$ cat src/rtl/adc_capture_pkg.sv
// Shared types for the serial ADC capture block: FSM state encoding and frame sizing.
// Latency: n/a (declarations only).
// Backpressure: n/a.
package adc_capture_pkg;

    typedef enum logic [1:0] {
        ST_IDLE     = 2'd0,
        ST_CS_SETUP = 2'd1,
        ST_SHIFT    = 2'd2,
        ST_QUIET    = 2'd3
    } state_e;

    // Total serial bits clocked out of the ADC per conversion.
    function automatic int frame_bits(input int lead_bits, input int data_w);
        return lead_bits + data_w;
    endfunction

endpackage

$ cat src/rtl/adc_sclk_gen.sv
// Serial-clock divider: CLK_DIV-cycle sclk period, low phase first, idle high when not running.
// Latency: low_end_o/period_end_o are combinational from the phase counter; counter restarts at 0 on run_i.
// Backpressure: none; runs freely while run_i is high.
//
// Ports:
//   clk_i        - core clock, rising edge
//   reset_i      - synchronous active-low reset
//   run_i        - enable; counter held at 0 while low
//   sclk_o       - divided serial clock (1 while idle)
//   low_end_o    - strobe on the clk edge that ends the sclk low phase
//   period_end_o - strobe on the clk edge that ends the full sclk period
module adc_sclk_gen #(
    parameter int CLK_DIV = 4
) (
    input  logic clk_i,
    input  logic reset_i,
    input  logic run_i,
    output logic sclk_o,
    output logic low_end_o,
    output logic period_end_o
);

    localparam int HALF  = CLK_DIV / 2;
    localparam int CNT_W = $clog2(CLK_DIV);

    logic [CNT_W-1:0] cnt_q, cnt_d;

    always_ff @(posedge clk_i) begin
        if (!reset_i) begin
            cnt_q <= '0;
        end else begin
            cnt_q <= cnt_d;
        end
    end

    always_comb begin
        cnt_d = cnt_q;
        if (!run_i) begin
            cnt_d = '0;
        end else if (cnt_q == CNT_W'(CLK_DIV - 1)) begin
            cnt_d = '0;
        end else begin
            cnt_d = cnt_q + 1'b1;
        end
    end

    // First half of every period is the low phase.
    assign sclk_o       = !(run_i && (cnt_q < CNT_W'(HALF)));
    assign low_end_o    = run_i && (cnt_q == CNT_W'(HALF - 1));
    assign period_end_o = run_i && (cnt_q == CNT_W'(CLK_DIV - 1));

endmodule

$ cat src/rtl/adc_serial_capture.sv
// Serial ADC frame capture: drives cs_n/sclk, shifts in LEAD_BITS+DATA_W bits MSB first, presents DATA_W sample.
// Latency: sample/sample_valid appear the cycle after the clk edge that ends the last sclk period.
// Backpressure: valid/ready hold; a frame completing while a sample is held and not accepted is dropped (overrun).
//
// Ports:
//   clk, reset (sync, active-low), en (level enable for back-to-back frames)
//   adc_sdata in; adc_cs_n, adc_sclk out to the converter
//   sample/sample_valid out, sample_ready in; overrun, lead_err sticky flags
// Build option: define ADC_CAPTURE_LEAD_CHECK_EN to reject frames whose leading bits are not all zero
// (sets lead_err); without it leading bits are ignored and lead_err is tied to 0.
module adc_serial_capture
    import adc_capture_pkg::*;
#(
    parameter int DATA_W    = 12,
    parameter int LEAD_BITS = 4,
    parameter int CLK_DIV   = 4,
    parameter int QUIET_CYC = 2
) (
    input  logic              clk,
    input  logic              reset,
    input  logic              en,
    input  logic              adc_sdata,
    output logic              adc_cs_n,
    output logic              adc_sclk,
    output logic [DATA_W-1:0] sample,
    output logic              sample_valid,
    input  logic              sample_ready,
    output logic              overrun,
    output logic              lead_err
);

    localparam int FRAME_BITS = frame_bits(LEAD_BITS, DATA_W);
    localparam int HALF       = CLK_DIV / 2;
    localparam int TMR_MAX    = (HALF > QUIET_CYC) ? HALF : QUIET_CYC;
    localparam int TMR_W      = $clog2(TMR_MAX + 1);
    localparam int BIT_W      = $clog2(FRAME_BITS);
`ifdef ADC_CAPTURE_LEAD_CHECK_EN
    // Keep the leading bits so they can be inspected at frame end.
    localparam int SHR_W      = FRAME_BITS;
`else
    // Only the last DATA_W bits matter; older bits fall off the top.
    localparam int SHR_W      = DATA_W;
`endif

    state_e             state_q, state_d;
    logic [TMR_W-1:0]   tmr_q, tmr_d;
    logic [BIT_W-1:0]   bit_q, bit_d;
    logic [SHR_W-1:0]   shift_q, shift_d;
    logic [DATA_W-1:0]  sample_q, sample_d;
    logic               valid_q, valid_d;
    logic               overrun_q, overrun_d;
    logic               frame_done;
    logic               lead_bad;
    logic               sclk_run, low_end, period_end;

    adc_sclk_gen #(
        .CLK_DIV (CLK_DIV)
    ) u_sclk_gen (
        .clk_i        (clk),
        .reset_i      (reset),
        .run_i        (sclk_run),
        .sclk_o       (adc_sclk),
        .low_end_o    (low_end),
        .period_end_o (period_end)
    );

    assign sclk_run = (state_q == ST_SHIFT);
    assign adc_cs_n = (state_q == ST_IDLE) || (state_q == ST_QUIET);

    // ------------------------------------------------------------------
    // Frame sequencing FSM
    // ------------------------------------------------------------------
    always_ff @(posedge clk) begin
        if (!reset) begin
            state_q <= ST_IDLE;
            tmr_q   <= '0;
            bit_q   <= '0;
            shift_q <= '0;
        end else begin
            state_q <= state_d;
            tmr_q   <= tmr_d;
            bit_q   <= bit_d;
            shift_q <= shift_d;
        end
    end

    always_comb begin
        state_d    = state_q;
        tmr_d      = tmr_q;
        bit_d      = bit_q;
        shift_d    = shift_q;
        frame_done = 1'b0;
        case (state_q)
            ST_IDLE: begin
                if (en) begin
                    state_d = ST_CS_SETUP;
                    tmr_d   = '0;
                end
            end
            ST_CS_SETUP: begin
                if (tmr_q == TMR_W'(HALF - 1)) begin
                    state_d = ST_SHIFT;
                    tmr_d   = '0;
                    bit_d   = '0;
                end else begin
                    tmr_d = tmr_q + 1'b1;
                end
            end
            ST_SHIFT: begin
                if (low_end) begin
                    shift_d = {shift_q[SHR_W-2:0], adc_sdata};
                end
                // The last bit was captured at this period's low_end, so the
                // shift register is complete when its period ends.
                if (period_end) begin
                    if (bit_q == BIT_W'(FRAME_BITS - 1)) begin
                        state_d    = ST_QUIET;
                        tmr_d      = '0;
                        frame_done = 1'b1;
                    end else begin
                        bit_d = bit_q + 1'b1;
                    end
                end
            end
            ST_QUIET: begin
                if (tmr_q == TMR_W'(QUIET_CYC - 1)) begin
                    state_d = en ? ST_CS_SETUP : ST_IDLE;
                    tmr_d   = '0;
                end else begin
                    tmr_d = tmr_q + 1'b1;
                end
            end
            default: begin
                state_d = ST_IDLE;
            end
        endcase
    end

    // ------------------------------------------------------------------
    // Leading-bit check
    // ------------------------------------------------------------------
`ifdef ADC_CAPTURE_LEAD_CHECK_EN
    logic lead_err_q;

    assign lead_bad = |shift_q[FRAME_BITS-1:DATA_W];
    assign lead_err = lead_err_q;

    always_ff @(posedge clk) begin
        if (!reset) begin
            lead_err_q <= 1'b0;
        end else if (frame_done && lead_bad) begin
            lead_err_q <= 1'b1;
        end
    end
`else
    assign lead_bad = 1'b0;
    assign lead_err = 1'b0;
`endif

    // ------------------------------------------------------------------
    // Output holding register with valid/ready handshake
    // ------------------------------------------------------------------
    always_ff @(posedge clk) begin
        if (!reset) begin
            sample_q  <= '0;
            valid_q   <= 1'b0;
            overrun_q <= 1'b0;
        end else begin
            sample_q  <= sample_d;
            valid_q   <= valid_d;
            overrun_q <= overrun_d;
        end
    end

    always_comb begin
        sample_d  = sample_q;
        valid_d   = valid_q;
        overrun_d = overrun_q;
        if (valid_q && sample_ready) begin
            valid_d = 1'b0;
        end
        // A completing frame may reuse the slot freed by a same-cycle accept.
        if (frame_done && !lead_bad) begin
            if (!valid_q || sample_ready) begin
                sample_d = shift_q[DATA_W-1:0];
                valid_d  = 1'b1;
            end else begin
                overrun_d = 1'b1;
            end
        end
    end

    assign sample       = sample_q;
    assign sample_valid = valid_q;
    assign overrun      = overrun_q;

endmodule
$ cat config.mk
export PLATFORM = asap7
export DESIGN_NAME = adc_serial_capture
export DESIGN_NICKNAME = d
export VERILOG_FILES = /design/src/rtl/adc_capture_pkg.sv /design/src/rtl/adc_sclk_gen.sv /design/src/rtl/adc_serial_capture.sv
export SDC_FILE = /design/constraint.sdc
export NUM_CORES = 1
export LEC_CHECK = 0
export BUFFER_PORTS_ARGS = -buffer_cell BUFx2_ASAP7_75t_R
export CORE_MARGIN = 2.5
export CORE_UTILIZATION = 50
export CORNER = TC
export CTS_CLUSTER_DIAMETER = 5
export DETAILED_ROUTE_END_ITERATION = 8
export HOLD_SLACK_MARGIN = 10.0
export PLACE_DENSITY = 0.72
export SLEW_MARGIN = 30
export SYNTH_ARGS = -nofsm -noshare
export SYNTH_HDL_FRONTEND = slang
export SYNTH_HIERARCHICAL = 1
export SYNTH_MINIMUM_KEEP_SIZE = 0
export SYNTH_SLANG_ARGS = --single-unit
export TNS_END_PERCENT = 100
$ cat constraint.sdc
# times in ps, capacitances in fF
create_clock -name clk -period 720 [get_ports clk]
set_input_delay 0 -clock clk [delete_from_list [all_inputs] [get_ports clk]]
set_output_delay 0 -clock clk [all_outputs]
set_load 5 [all_outputs]
After elaboration in Yosys (flattened, before gate mapping). Cells that the tools add are included.

Flip-flop bits (word level): 36. Input bits: 5. Output and inout bits: 17. Word-level logic and storage cells: 68.

Add/subtract/negate cells: 3. Mux-type cells: 22. Reductions and logical operators: 18. Eq/ne operators: 13. Bitwise logic cells: 3. Magnitude comparators: 1.

Operator list (number): $mux 2 (9); $mux 4 (3); $ne 2x2->1 const B (5); $pmux 2 s4 (1); $pmux 4 s2 (1); $mux 1 (7); $eq 2x1->1 const B (3); $eq 2x2->1 const B (3); $pmux 2 s3 (1); $reduce_and 2->1 (3); $reduce_and 5->1 (1); $add 2x1->2 const B (2); $add 4x1->4 const B (1); $eq 4x4->1 const B (1); $logic_and 1x1->1 (4); $reduce_and 4->1 (1); $not 1->1 (3); $reduce_and 3->1 (1); $reduce_or 3->1 (1); $logic_not 1->1 (2); $logic_not 2->1 (1); $logic_or 1x1->1 (2); $lt 2x2->1 const B (1); $ne 2x1->1 const B (1); other kinds (2) (2).

Longest topological paths before layout. Gate-level depths: netlist of the first run.

Word-level depth: 5. Depth in mapped cells: 10.

Hierarchy. The synthesis of the first run kept the hierarchy.

Modules (own cells, without submodules): adc_serial_capture (cells each 175, times used 1, area an instance 22.191 sq um); adc_sclk_gen (cells each 10, times used 1, area an instance 1.356 sq um).

Worst setup path before layout of the first run. Ideal clock, no wire load.

Kind: flip-flop to flip-flop. From: register state_q[1]. To: register sample_q[3] (netlist: sample[3]). Setup time: 20.1 ps. Cell stages (with the launch flop): 11. Clock period less this slack: 321.3 ps. Arrival: 301.2 ps. Buffers on the path: 3. Slack: 398.7 ps. Cell sequence: DFFHQNx1 -> BUFx6f -> INVx1 -> AND2x2 -> AND3x1 -> INVx1 -> OR5x1 -> BUFx6f -> BUFx12f -> NAND2x1 -> OA211x2.

Longest elaborated chain between the ends: 5.

Ends and longest elaborated chain: from (decl) (RTL line adc_serial_capture.sv:45) `state_e state_q, state_d;`; from (signal assigned) (RTL line adc_serial_capture.sv:80) `state_q <= state_d;`; $eq 2x2->1 (RTL line adc_serial_capture.sv:67) `assign sclk_run = (state_q == ST_SHIFT);`; via sclk_run (RTL line adc_serial_capture.sv:54) `logic sclk_run, low_end, period_end;`; $logic_and 1x1->1 (RTL line adc_sclk_gen.sv:50) `assign period_end_o = run_i && (cnt_q == CNT_W'(CLK_DIV - 1));`; via period_end (RTL line adc_serial_capture.sv:54); $mux 1 (RTL line adc_serial_capture.sv:115) `if (period_end) begin`; $mux 1 (RTL line adc_serial_capture.sv:93) `case (state_q)`; $reduce_and 2->1 (no line); to (signal assigned) (RTL line adc_serial_capture.sv:169) `sample_q <= sample_d;`; to (decl) (RTL line adc_serial_capture.sv:49) `logic [DATA_W-1:0] sample_q, sample_d;`.

The timed path passes the listed nets, and every way through them passes these cells. A chain may end at the register's enable or synchronous reset.

Worst setup path after layout of the first run.
From: register state_q[1]. To: register sample_q[7] (netlist: sample[7]).

Same word-level chain as after synthesis.

==> results of run 1 <==
[power breakdown]
group / internal [W] / switching (W)
sequential: 0.0000593 / 0.000000877
clock: 0.0000123 / 0.0000191
combinational: 0.00000262 / 0.00000323
[cells by family (layout without fill, tap and decap cells)]
group	after synthesis	after routing
other	1	1
xor gates and xnor gates	3	3
DFF	36	36
and+or+nand+nor	57	57
buffers and inverters	50	75
AOI/OAI and AO/OA	38	38
[cells in the mapped netlist, drive strengths merged, types with 2 or more instances]
library cell / count / share of area
NAND2: 27 / 0.10
NOR2: 4 / 0.015
OA211: 25 / 0.12
BUF: 12 / 0.056
AOI21: 2 / 0.0099
DFFHQN: 36 / 0.45
AND3: 7 / 0.027
XNOR2: 2 / 0.014
AND2: 6 / 0.022
OA21: 3 / 0.013
OR2: 2 / 0.0074
AND5: 2 / 0.0099
AO21: 7 / 0.026
AND4: 4 / 0.017
INV: 38 / 0.071
OR3: 2 / 0.0074
[final cells by class]
cell class	count	area, µm²	area share
Clock buffer	8	0.627	0.0238
Inverter	38	1.66	0.0630
Multi-Input combinational cell	98	10.0	0.380
Sequential cell	36	10.5	0.398
Tap cell	48	1.40	0.0531
Tie cell	1	0.0437	0.00166
Timing Repair Buffer	29	2.11	0.0802
[stage by stage]
step / power, W / std cells / util / area [µm²]
CTS: 0.0000978 / 258 / 0.598 / 26.4
finish: 0.0000974 / 258 / 0.598 / 26.4
global route: 0.000100 / 258 / 0.598 / 26.4
global placement: 0.0000678 / 241 / 0.569 / 25.1
floorplan: 0.0000672 / 185 / - / 23.5
detailed placement: 0.0000679 / 241 / 0.569 / 25.1
[flip-flops by register name, indices dropped and copies added, names as in the netlist]
signal,cells
sample,12
shift_q,12
bit_q,4
state_q,2
tmr_q,2
u_sclk_gen/cnt_q,2
overrun,1
sample_valid,1
[repair_timing]
item / in CTS / in global routing
hold endpoints to repair: 9 / 0
gates resized for setup: 0 / 0
setup endpoints to repair: 0 / 0
hold buffers: 9 / 0
[worst max-delay path, cell delays in order (launching register included)]
cell and delay (ps):
DFFHQNx1 87, INVx1 40, AND2x2 36, AND3x1 39, INVx1 16, OR5x1 114
NAND2x1 34, OA211x2 32
[layer usage]
layer  GRT usage  vias to the layer above  share of wire
M4        0.0214                       16           0.10
M5        0.0115                        0          0.029
M3        0.0622                       65           0.45
M7             0                        -              0
M6             0                        0              0
M1             -                      642              -
M2        0.0750                      768           0.42
[how the worst min path moves through the flow]
stage          cells after the start                   to  start
6_report                           6           state_q[0]     en
5_1_grt                            6           state_q[0]     en
4_1_cts                            6           state_q[0]     en
3_5_place_dp                       3           state_q[0]     en
3_3_place_gp                       3           state_q[0]     en
2_1_floorplan                      1  u_sclk_gen/cnt_q[0]  reset
==> metrics.md, run 1 <==
| Metric | Value |
|---|---|
| Status | `finished clean` |
| Crit Path Category | `flip-flop to flip-flop` |
| FMAX | `about 2400 MHz` |
| Crit path capture | `sample[7]` |
| Rows | `24` |
| Clock Latency Late Sink | `~52 ps` |
| H-tree depth | `2` |
| Final clock skew | `roughly 4.9 ps` |
| Number of diodes | `0` |
| Fillers | `250` |
| CP Capture Type | `flip-flop` |
| Worst reg2reg startpoint | `state_q[1]` |
| Share of cells above drive strength 1 | `0.367` |
| Min cycle time layout | `~420 ps` |
| DRC errors left | `0` |
| Synthesis-stage register bit count | `36` |
| Area Overhead vs Synth | `12.0%` |
| Post-synthesis sequential area ratio | `0.446` |
| First-pass GRT wire length | `~630 µm` |
| Complex-gate fraction of the synthesized area | `0.180` |
| NumNets Final | `~210` |
| PD cells | `between 3000 and 4000 nW/µm²` |
| Routed wl M3 | `~170 µm` |
| Adder-cell share of the synthesized area | `0` |
| Syn Inst Count | `about 190` |
| WL final | `about 380 µm` |
| R2r endpoint | `sample[7]` |
| Slew HR | `0.366` |
| GRT overflow | `0` |
| Worst VDD drop | `about 0.00084 V` |
| Largest net degree at the start of global routing | `37` |
| Max-slew violation count | `0` |
| Syn Nets | `190` |
| Clock-pin slew of the registers on the worst-case setup and hold paths | `roughly 34 ps` |
| Routed Antenna Nets | `0` |
| DRT Pass-1 Iters | `3` |
| Syn Area/Cell | `0.127 µm²` |
| HP Class | `primary input to flip-flop` |
| Die H | `~12 µm` |
| Per-cell routed wire length | `1.47 µm` |
| M2 WL | `158 µm` |
| Worst r2r path cells | `7` |
| M4 Routed Length | `between 30 and 40 µm` |
| Setup violators final | `0` |
| Largest family of logic cells by synthesized area | `simple AND/OR/NAND/NOR gates` |
| Number of setup buffers added after CTS | `0` |
| CTS sink count | `36` |
| Die Width | `11.9 µm` |
| CP Data Arrival Time | `461 ps` |
| Reg2reg setup slack | `between 200 and 300 ps` |
| Measured slew at the worst slew-check pin | `around 200 ps` |
| Clock Path Buffers | `2` |
| TNS Setup | `0 ps` |
| Final period util | `0.586` |
| Synth Cell Area | `around 24 µm²` |
| Total die area | `141 µm²` |
| XOR/XNOR Fraction of Synth Area | `0.0211` |
| Hold Violations, Final | `0` |
| Max FO, Critical Path | `24` |
| CTS root buf | `BUFx2` |
| Primary FF master, synth | `DFFHQNx1` |
| TritonCTS buffer count | `5` |
| Vias in the first global route | `1460` |
| CP startpoint | `state_q[1]` |
| Gr usage total | `0.0347` |
| Port bufs | `20` |
| Commonest non-fill, non-tap cells in the layout | `38 x INVx1, 36 x DFFHQNx1, 36 x BUFx2, 26 x NAND2x1, 25 x OA211x2` |
| Most common cell after layout, fill and taps aside | `INVx1` |
| Hold WS | `approximately 19 ps` |
| Core ar. | `~44 µm²` |
| RSZ-0062 raised after global routing | `no` |
| Critical Path Source Type | `flip-flop` |
| CTS tree | `built` |
| I/O pin cnt | `22` |
| Worst path required time | `around 760 ps` |
| DR vias/cell | `5.78` |
| Final worst slack | `298 ps` |
| Ys Warns | `33` |
| Detailed Route Iter0 Violations | `38` |
| DP Worst Slack | `between 300 and 400 ps` |
| Post-synth ARST share | `0` |
| Initial Utilization | `0.534` |
| Pleak | `around 25 nW` |
| HPWL Detailed | `~270 µm` |
| RePlAce Congestion | `0.491` |
| # Max-Cap Violations | `0` |
| DR vias | `between 1000 and 1500` |
| Synth cell types | `27` |
| Simple-Gate Fraction of Synth Area | `0.225` |
Power figures use the tool's default switching activity.
==> inputs of run 2 (changes only) <==
==> constraint.sdc (replaced) <==
# times in ps, capacitances in fF
create_clock -name clk -period 420 [get_ports clk]
set_input_delay 0 -clock clk [delete_from_list [all_inputs] [get_ports clk]]
set_output_delay 0 -clock clk [all_outputs]
set_load 5 [all_outputs]
==> run 2 against run 1 <==
Total power rose by 78%. Via count up 3.1%. Largest power group unchanged. Register-to-register slack worse by 200 ps. Worst setup slack worse by 200 ps. Routed wire length increased by 4.2%.
==> metrics.md, run 2 (synthesis results as in run 1) <==
| Metric | Value |
|---|---|
| Worst r2r path cells | `8 (+1)` |
| PostCTS Resize Cnt | `0 (unchanged)` |
| Pleak | `26.1 nW (+4.2%)` |
| Overall power | `0.000173 W (+78%)` |
| DRT Pass-1 Iters | `2 (-1)` |
| RePlAce Congestion | `0.494 (+0.51%)` |
| Clock Latency Late Sink | `53 ps (about the same)` |
| Worst Hold Path EP | `state_q[0]` |
| Clock-pin slew of the registers on the worst-case setup and hold paths | `34 ps (about the same)` |
| Largest net degree at the start of global routing | `37 (unchanged)` |
| # Max-Cap Violations | `0 (unchanged)` |
| Die Width | `11.9 µm (unchanged)` |
| NumNets Final | `219 (+2.3%)` |
| Critical Path Source Type | `flip-flop` |
| DR vias | `1537 (+3.1%)` |
| Final clock skew | `5.71 ps (+0.770 ps)` |
| R2r endpoint | `sample[4]` |
| Min cycle time layout | `325 ps (-97.3 ps)` |
| PD cells | `6450 nW/µm² (+75%)` |
| HP Class | `primary input to flip-flop` |
| WL final | `396 µm (+4.2%)` |
| DR vias/cell | `5.84 (+1.1%)` |
| HPWL Detailed | `278 µm (+3.2%)` |
| TritonCTS buffer count | `5 (unchanged)` |
| RSZ-0062 raised after global routing | `no` |
| FMAX | `3080 MHz (+30%)` |
| Status | `finished clean` |
| M4 Routed Length | `34 µm (-13%)` |
| Slew HR | `0.669 (+0.303)` |
| H-tree depth | `2 (unchanged)` |
| DRC errors left | `0 (unchanged)` |
| Number of setup buffers added after CTS | `0 (unchanged)` |
| Routed Antenna Nets | `0 (unchanged)` |
| First-pass GRT wire length | `653 µm (+3.3%)` |
| CTS root buf | `BUFx2` |
| Rows | `24 (unchanged)` |
| Most common cell after layout, fill and taps aside | `INVx1` |
| CTS sink count | `36 (unchanged)` |
| Port bufs | `20 (unchanged)` |
| Setup violators final | `0 (unchanged)` |
| Worst VDD drop | `0.00147 V (+76%)` |
| CTS tree | `built` |
| Worst reg2reg startpoint | `state_q[1]` |
| Measured slew at the worst slew-check pin | `106 ps (-97.0 ps)` |
| Hold Crit Start | `en` |
| Routed wl M3 | `180 µm (+5.9%)` |
| WHS Path Cells | `6 (unchanged)` |
| Vias in the first global route | `1479 (+1.3%)` |
| Clock Path Buffers | `2 (unchanged)` |
| Detailed Route Iter0 Violations | `45 (+18%)` |
| CP Data Arrival Time | `364 ps (-97 ps)` |
| I/O pin cnt | `22 (unchanged)` |
| GRT overflow | `0 (unchanged)` |
| Die H | `11.9 µm (unchanged)` |
| Area Overhead vs Synth | `14.2%` |
| Commonest non-fill, non-tap cells in the layout | `38 x INVx1, 36 x DFFHQNx1, 36 x BUFx2, 26 x NAND2x1, 25 x OA211x2` |
| CP Capture Type | `flip-flop` |
| Max FO, Critical Path | `24 (unchanged)` |
| Hold Violations, Final | `0 (unchanged)` |
| # hold bufs at CTS | `10 (+1)` |
| Total die area | `141 µm² (unchanged)` |
| Per-cell routed wire length | `1.51 µm (+2.2%)` |
| M2 WL | `171 µm (+8.2%)` |
| Share of cells above drive strength 1 | `0.381 (+0.0147)` |
| Worst path required time | `459 ps (-300 ps)` |
| Final period util | `0.773 (+0.187)` |
| Max-slew violation count | `0 (unchanged)` |
| Gr usage total | `0.0355 (+0.000837)` |
| TNS Setup | `0 ps (unchanged)` |
| Reg2reg setup slack | `95 ps (-203 ps)` |
| Core ar. | `44.1 µm² (unchanged)` |
| Crit Path Category | `flip-flop to flip-flop` |
| Initial Utilization | `0.534 (unchanged)` |
| Number of diodes | `0 (unchanged)` |
==> run 2: stage by stage <==
step,instance area [µm²],util,std cells,hold WS [ps],setup slack [ps]
detailed placement,25.4,0.577,245,30.9,102
finish,26.9,0.610,263,19.9,95.3
CTS,26.9,0.610,263,16.6,99.6
global placement,25.4,0.577,245,29.9,108
floorplan,23.5,-,185,3.28,98.7
global route,26.9,0.610,263,16.9,83.5
==> run 2: where the power goes <==
part	switching (W)	internal (W)	leakage, nW
clock network	0.0000341	0.0000254	0.793
registers	0.000000466	0.000102	7.88
logic	0.00000684	0.00000497	17.4
==> run 2: critical path, stage by stage (launching register included) <==
cell and delay [ps]:
DFFHQNx1 59, INVx1 26, AND2x2 35, AND3x1 40, INVx1 16, OR5x1 43, BUFx3 40, NAND2x1 19
OA211x2 29
==> run 2: layout make-up <==
class | count | area [µm²]
multi-input cells | 98 | 10.0
tie cells | 1 | 0.0437
clock inverters | 1 | 0.0729
inverters | 38 | 1.66
flip-flops and latches | 36 | 10.5
clock buffers | 7 | 0.642
well taps | 48 | 1.40
repair buffers | 34 | 2.54
fillers | 253 | 17.2
==> run 2: worst max-delay path by stage <==
stage / start / to / slack, ps / depth (start not counted)
floorplan: state_q[1] / sample[3] / 99 / 10
global placement: state_q[1] / sample[4] / 108 / 8
detailed placement: state_q[1] / sample[10] / 102 / 8
CTS: state_q[1] / sample[3] / 100 / 8
global route: state_q[1] / sample[4] / 83 / 8
finish: state_q[1] / sample[4] / 95 / 8
==> run 2: layer usage <==
layer	track usage	vias to the layer above	part of all wire
M2	0.0763	814	0.43
M1	-	652	-
M3	0.0675	59	0.45
M7	0	-	0
M5	0.00857	0	0.023
M4	0.0205	12	0.086
M6	0	0	0
==> inputs of run 3 (changes only) <==
--- a/config.mk
+++ b/config.mk
@@ -12,7 +12,7 @@
 export CTS_CLUSTER_DIAMETER = 5
 export DETAILED_ROUTE_END_ITERATION = 8
 export HOLD_SLACK_MARGIN = 10.0
-export PLACE_DENSITY = 0.72
+export PLACE_DENSITY = 0.74
 export SLEW_MARGIN = 30
 export SYNTH_ARGS = -nofsm -noshare
 export SYNTH_HDL_FRONTEND = slang
==> constraint.sdc (replaced) <==
# times in ps, capacitances in fF
create_clock -name clk -period 298 [get_ports clk]
set_input_delay 0 -clock clk [delete_from_list [all_inputs] [get_ports clk]]
set_output_delay 0 -clock clk [all_outputs]
set_load 5 [all_outputs]
==> run 3 against run 2 <==
Final area increased by 1.4%. Clock power increased by 31%. First-iteration DRC count decreased by 18%. Critical endpoint is now sample[3]. Global-route usage increased by 0.076 points. Clock skew decreased by 0.69 ps. Largest power group unchanged. Worst setup slack got worse by 84 ps. Core utilization increased by 0.83 points. Total power increased by 38%. Final cell count increased by 0.38%. Largest cell class unchanged. Die area unchanged. Sequential power increased by 41%. Via count decreased by 2.9%.
==> metrics.md, run 3 (synthesis results as in run 1) <==
| Metric | Value |
|---|---|
| Detailed Route Iter0 Violations | `37 (-18%)` |
| H-tree depth | `2 (unchanged)` |
| M2 WL | `159 µm (-7.0%)` |
| WL final | `388 µm (-2.0%)` |
| Reg2reg setup slack | `11 ps (-84 ps)` |
| Critical Path Source Type | `flip-flop` |
| Status | `finished clean` |
| Pleak | `27.0 nW (+3.5%)` |
| Per-cell routed wire length | `1.47 µm (-2.4%)` |
| Rows | `24 (unchanged)` |
| R2r endpoint | `sample[3]` |
| Crit Path Category | `flip-flop to flip-flop` |
| CP Capture Type | `flip-flop` |
| Area Overhead vs Synth | `15.7%` |
| Initial Utilization | `0.534 (unchanged)` |
| Clock-pin slew of the registers on the worst-case setup and hold paths | `31 ps (-3 ps)` |
| Clock Latency Late Sink | `52 ps (about the same)` |
| RePlAce Congestion | `0.501 (+1.5%)` |
| Min cycle time layout | `287 ps (-38.2 ps)` |
| CP Data Arrival Time | `327 ps (-37 ps)` |
| Routed Antenna Nets | `0 (unchanged)` |
| Hold Violations, Final | `0 (unchanged)` |
| Vias in the first global route | `1523 (+3.0%)` |
| Fillers | `246 (-2.8%)` |
| Port bufs | `20 (unchanged)` |
| Setup violators final | `0 (unchanged)` |
| Crit path capture | `sample[3]` |
| Largest net degree at the start of global routing | `37 (unchanged)` |
| Final clock skew | `5.03 ps (-0.687 ps)` |
| Worst reg2reg startpoint | `state_q[1]` |
| Number of setup buffers added after CTS | `0 (unchanged)` |
| First-pass GRT wire length | `654 µm (+0.15%)` |
| GRT overflow | `0 (unchanged)` |
| Worst VDD drop | `0.00176 V (+20%)` |
| Number of diodes | `0 (unchanged)` |
| Gr usage total | `0.0363 (+0.000760)` |
| DR vias/cell | `5.65 (-3.3%)` |
| Max FO, Critical Path | `24 (unchanged)` |
| Commonest non-fill, non-tap cells in the layout | `37 x INVx1, 36 x DFFHQNx1, 35 x BUFx2, 26 x NAND2x1, 25 x OA211x2` |
| Slew HR | `0.667 (-0.00227)` |
| Routed wl M3 | `180 µm (unchanged)` |
| Die H | `11.9 µm (unchanged)` |
| DRC errors left | `0 (unchanged)` |
| FMAX | `3490 MHz (+13%)` |
| Overall power | `0.000239 W (+38%)` |
| Max-slew violation count | `0 (unchanged)` |
| DRT Pass-1 Iters | `2 (unchanged)` |
| PD cells | `8770 nW/µm² (+36%)` |
| Reg area | `10.5 µm² (unchanged)` |
| Clock Path Buffers | `2 (unchanged)` |
| Final period util | `0.962 (+0.188)` |
| Core ar. | `44.1 µm² (unchanged)` |
| TritonCTS buffer count | `5 (unchanged)` |
| Worst r2r path cells | `8 (unchanged)` |
| M4 Routed Length | `35 µm (+2.9%)` |
| Total die area | `141 µm² (unchanged)` |
| HPWL Detailed | `285 µm (+2.4%)` |
| Worst path required time | `339 ps (-121 ps)` |
| CP startpoint | `state_q[1]` |
| CTS root buf | `BUFx2` |
| CTS sink count | `36 (unchanged)` |
| I/O pin cnt | `22 (unchanged)` |
| CTS tree | `built` |
| Die Width | `11.9 µm (unchanged)` |
| # Max-Cap Violations | `0 (unchanged)` |
| TNS Setup | `0 ps (unchanged)` |
| Measured slew at the worst slew-check pin | `107 ps (+0.727 ps)` |
| Share of cells above drive strength 1 | `0.394 (+0.0121)` |
| Area of the multi-input gates | `10.2 µm² (+1.7%)` |
| RSZ-0062 raised after global routing | `no` |
| DR vias | `1492 (-2.9%)` |
| HP Class | `primary input to flip-flop` |
| NumNets Final | `220 (+0.46%)` |
| Most common cell after layout, fill and taps aside | `INVx1` |
run 3: changes by cell type in the layout (fill, tap and decap cells not counted), sizes merged:
cell	delta
BUF	+1
run 3: repair_timing:
action / in CTS / in global routing
hold buffers: 10 / 0
hold endpoints to repair: 9 / 0
gates resized for setup: 0 / 0
run 3: through the flow:
step | instance area, µm² | hold WS, ps | util | setup WS (ps) | cells
floorplan | 23.8 | 3.26 | - | 3.08 | 185
global placement | 25.9 | 30.2 | 0.586 | 18.4 | 246
detailed placement | 25.9 | 31.0 | 0.586 | 13.2 | 246
CTS | 27.3 | 16.5 | 0.618 | 13.3 | 264
global route | 27.3 | 18.6 | 0.618 | 1.59 | 264
finish | 27.3 | 19.4 | 0.618 | 11.5 | 264
run 3: layout make-up:
| class | instances | area share |
|---|---|---|
| Tie cell | 1 | 0.00161 |
| Sequential cell | 36 | 0.385 |
| Clock inverter | 1 | 0.00268 |
| Tap cell | 48 | 0.0514 |
| Timing Repair Buffer | 35 | 0.101 |
| Multi-Input combinational cell | 98 | 0.375 |
| Inverter | 38 | 0.0621 |
| Clock buffer | 7 | 0.0219 |
run 3: how the worst min path moves through the flow:
stage / cells past startpoint / end / startpoint / slack (ps)
6_report: 6 / state_q[0] / en / 19
5_1_grt: 6 / state_q[0] / en / 19
4_1_cts: 6 / state_q[0] / en / 17
3_5_place_dp: 3 / state_q[0] / en / 31
3_3_place_gp: 3 / state_q[0] / en / 30
2_1_floorplan: 1 / u_sclk_gen/cnt_q[0] / reset / 3
run 3: critical path: stages (launching register included):
cell and delay [ps]:
DFFHQNx1 65, INVx3 18, AND2x4 25, AND3x4 31, INVx1 11, OR5x1 45, BUFx6f 30, NAND2x1 16
OA211x2 28
run 3: where the power goes:
| part | switching [W] | internal, W |
|---|---|---|
| combinational | 0.00000967 | 0.00000714 |
| sequential | 0.000000727 | 0.000143 |
| clock | 0.0000476 | 0.0000306 |
run 3: metal layers:
layer  global-route usage  part of all wire
M3                 0.0675              0.46
M5                 0.0121             0.034
M2                 0.0757              0.41
M6                      0                 0
M7                      0                 0
M4                 0.0223             0.090
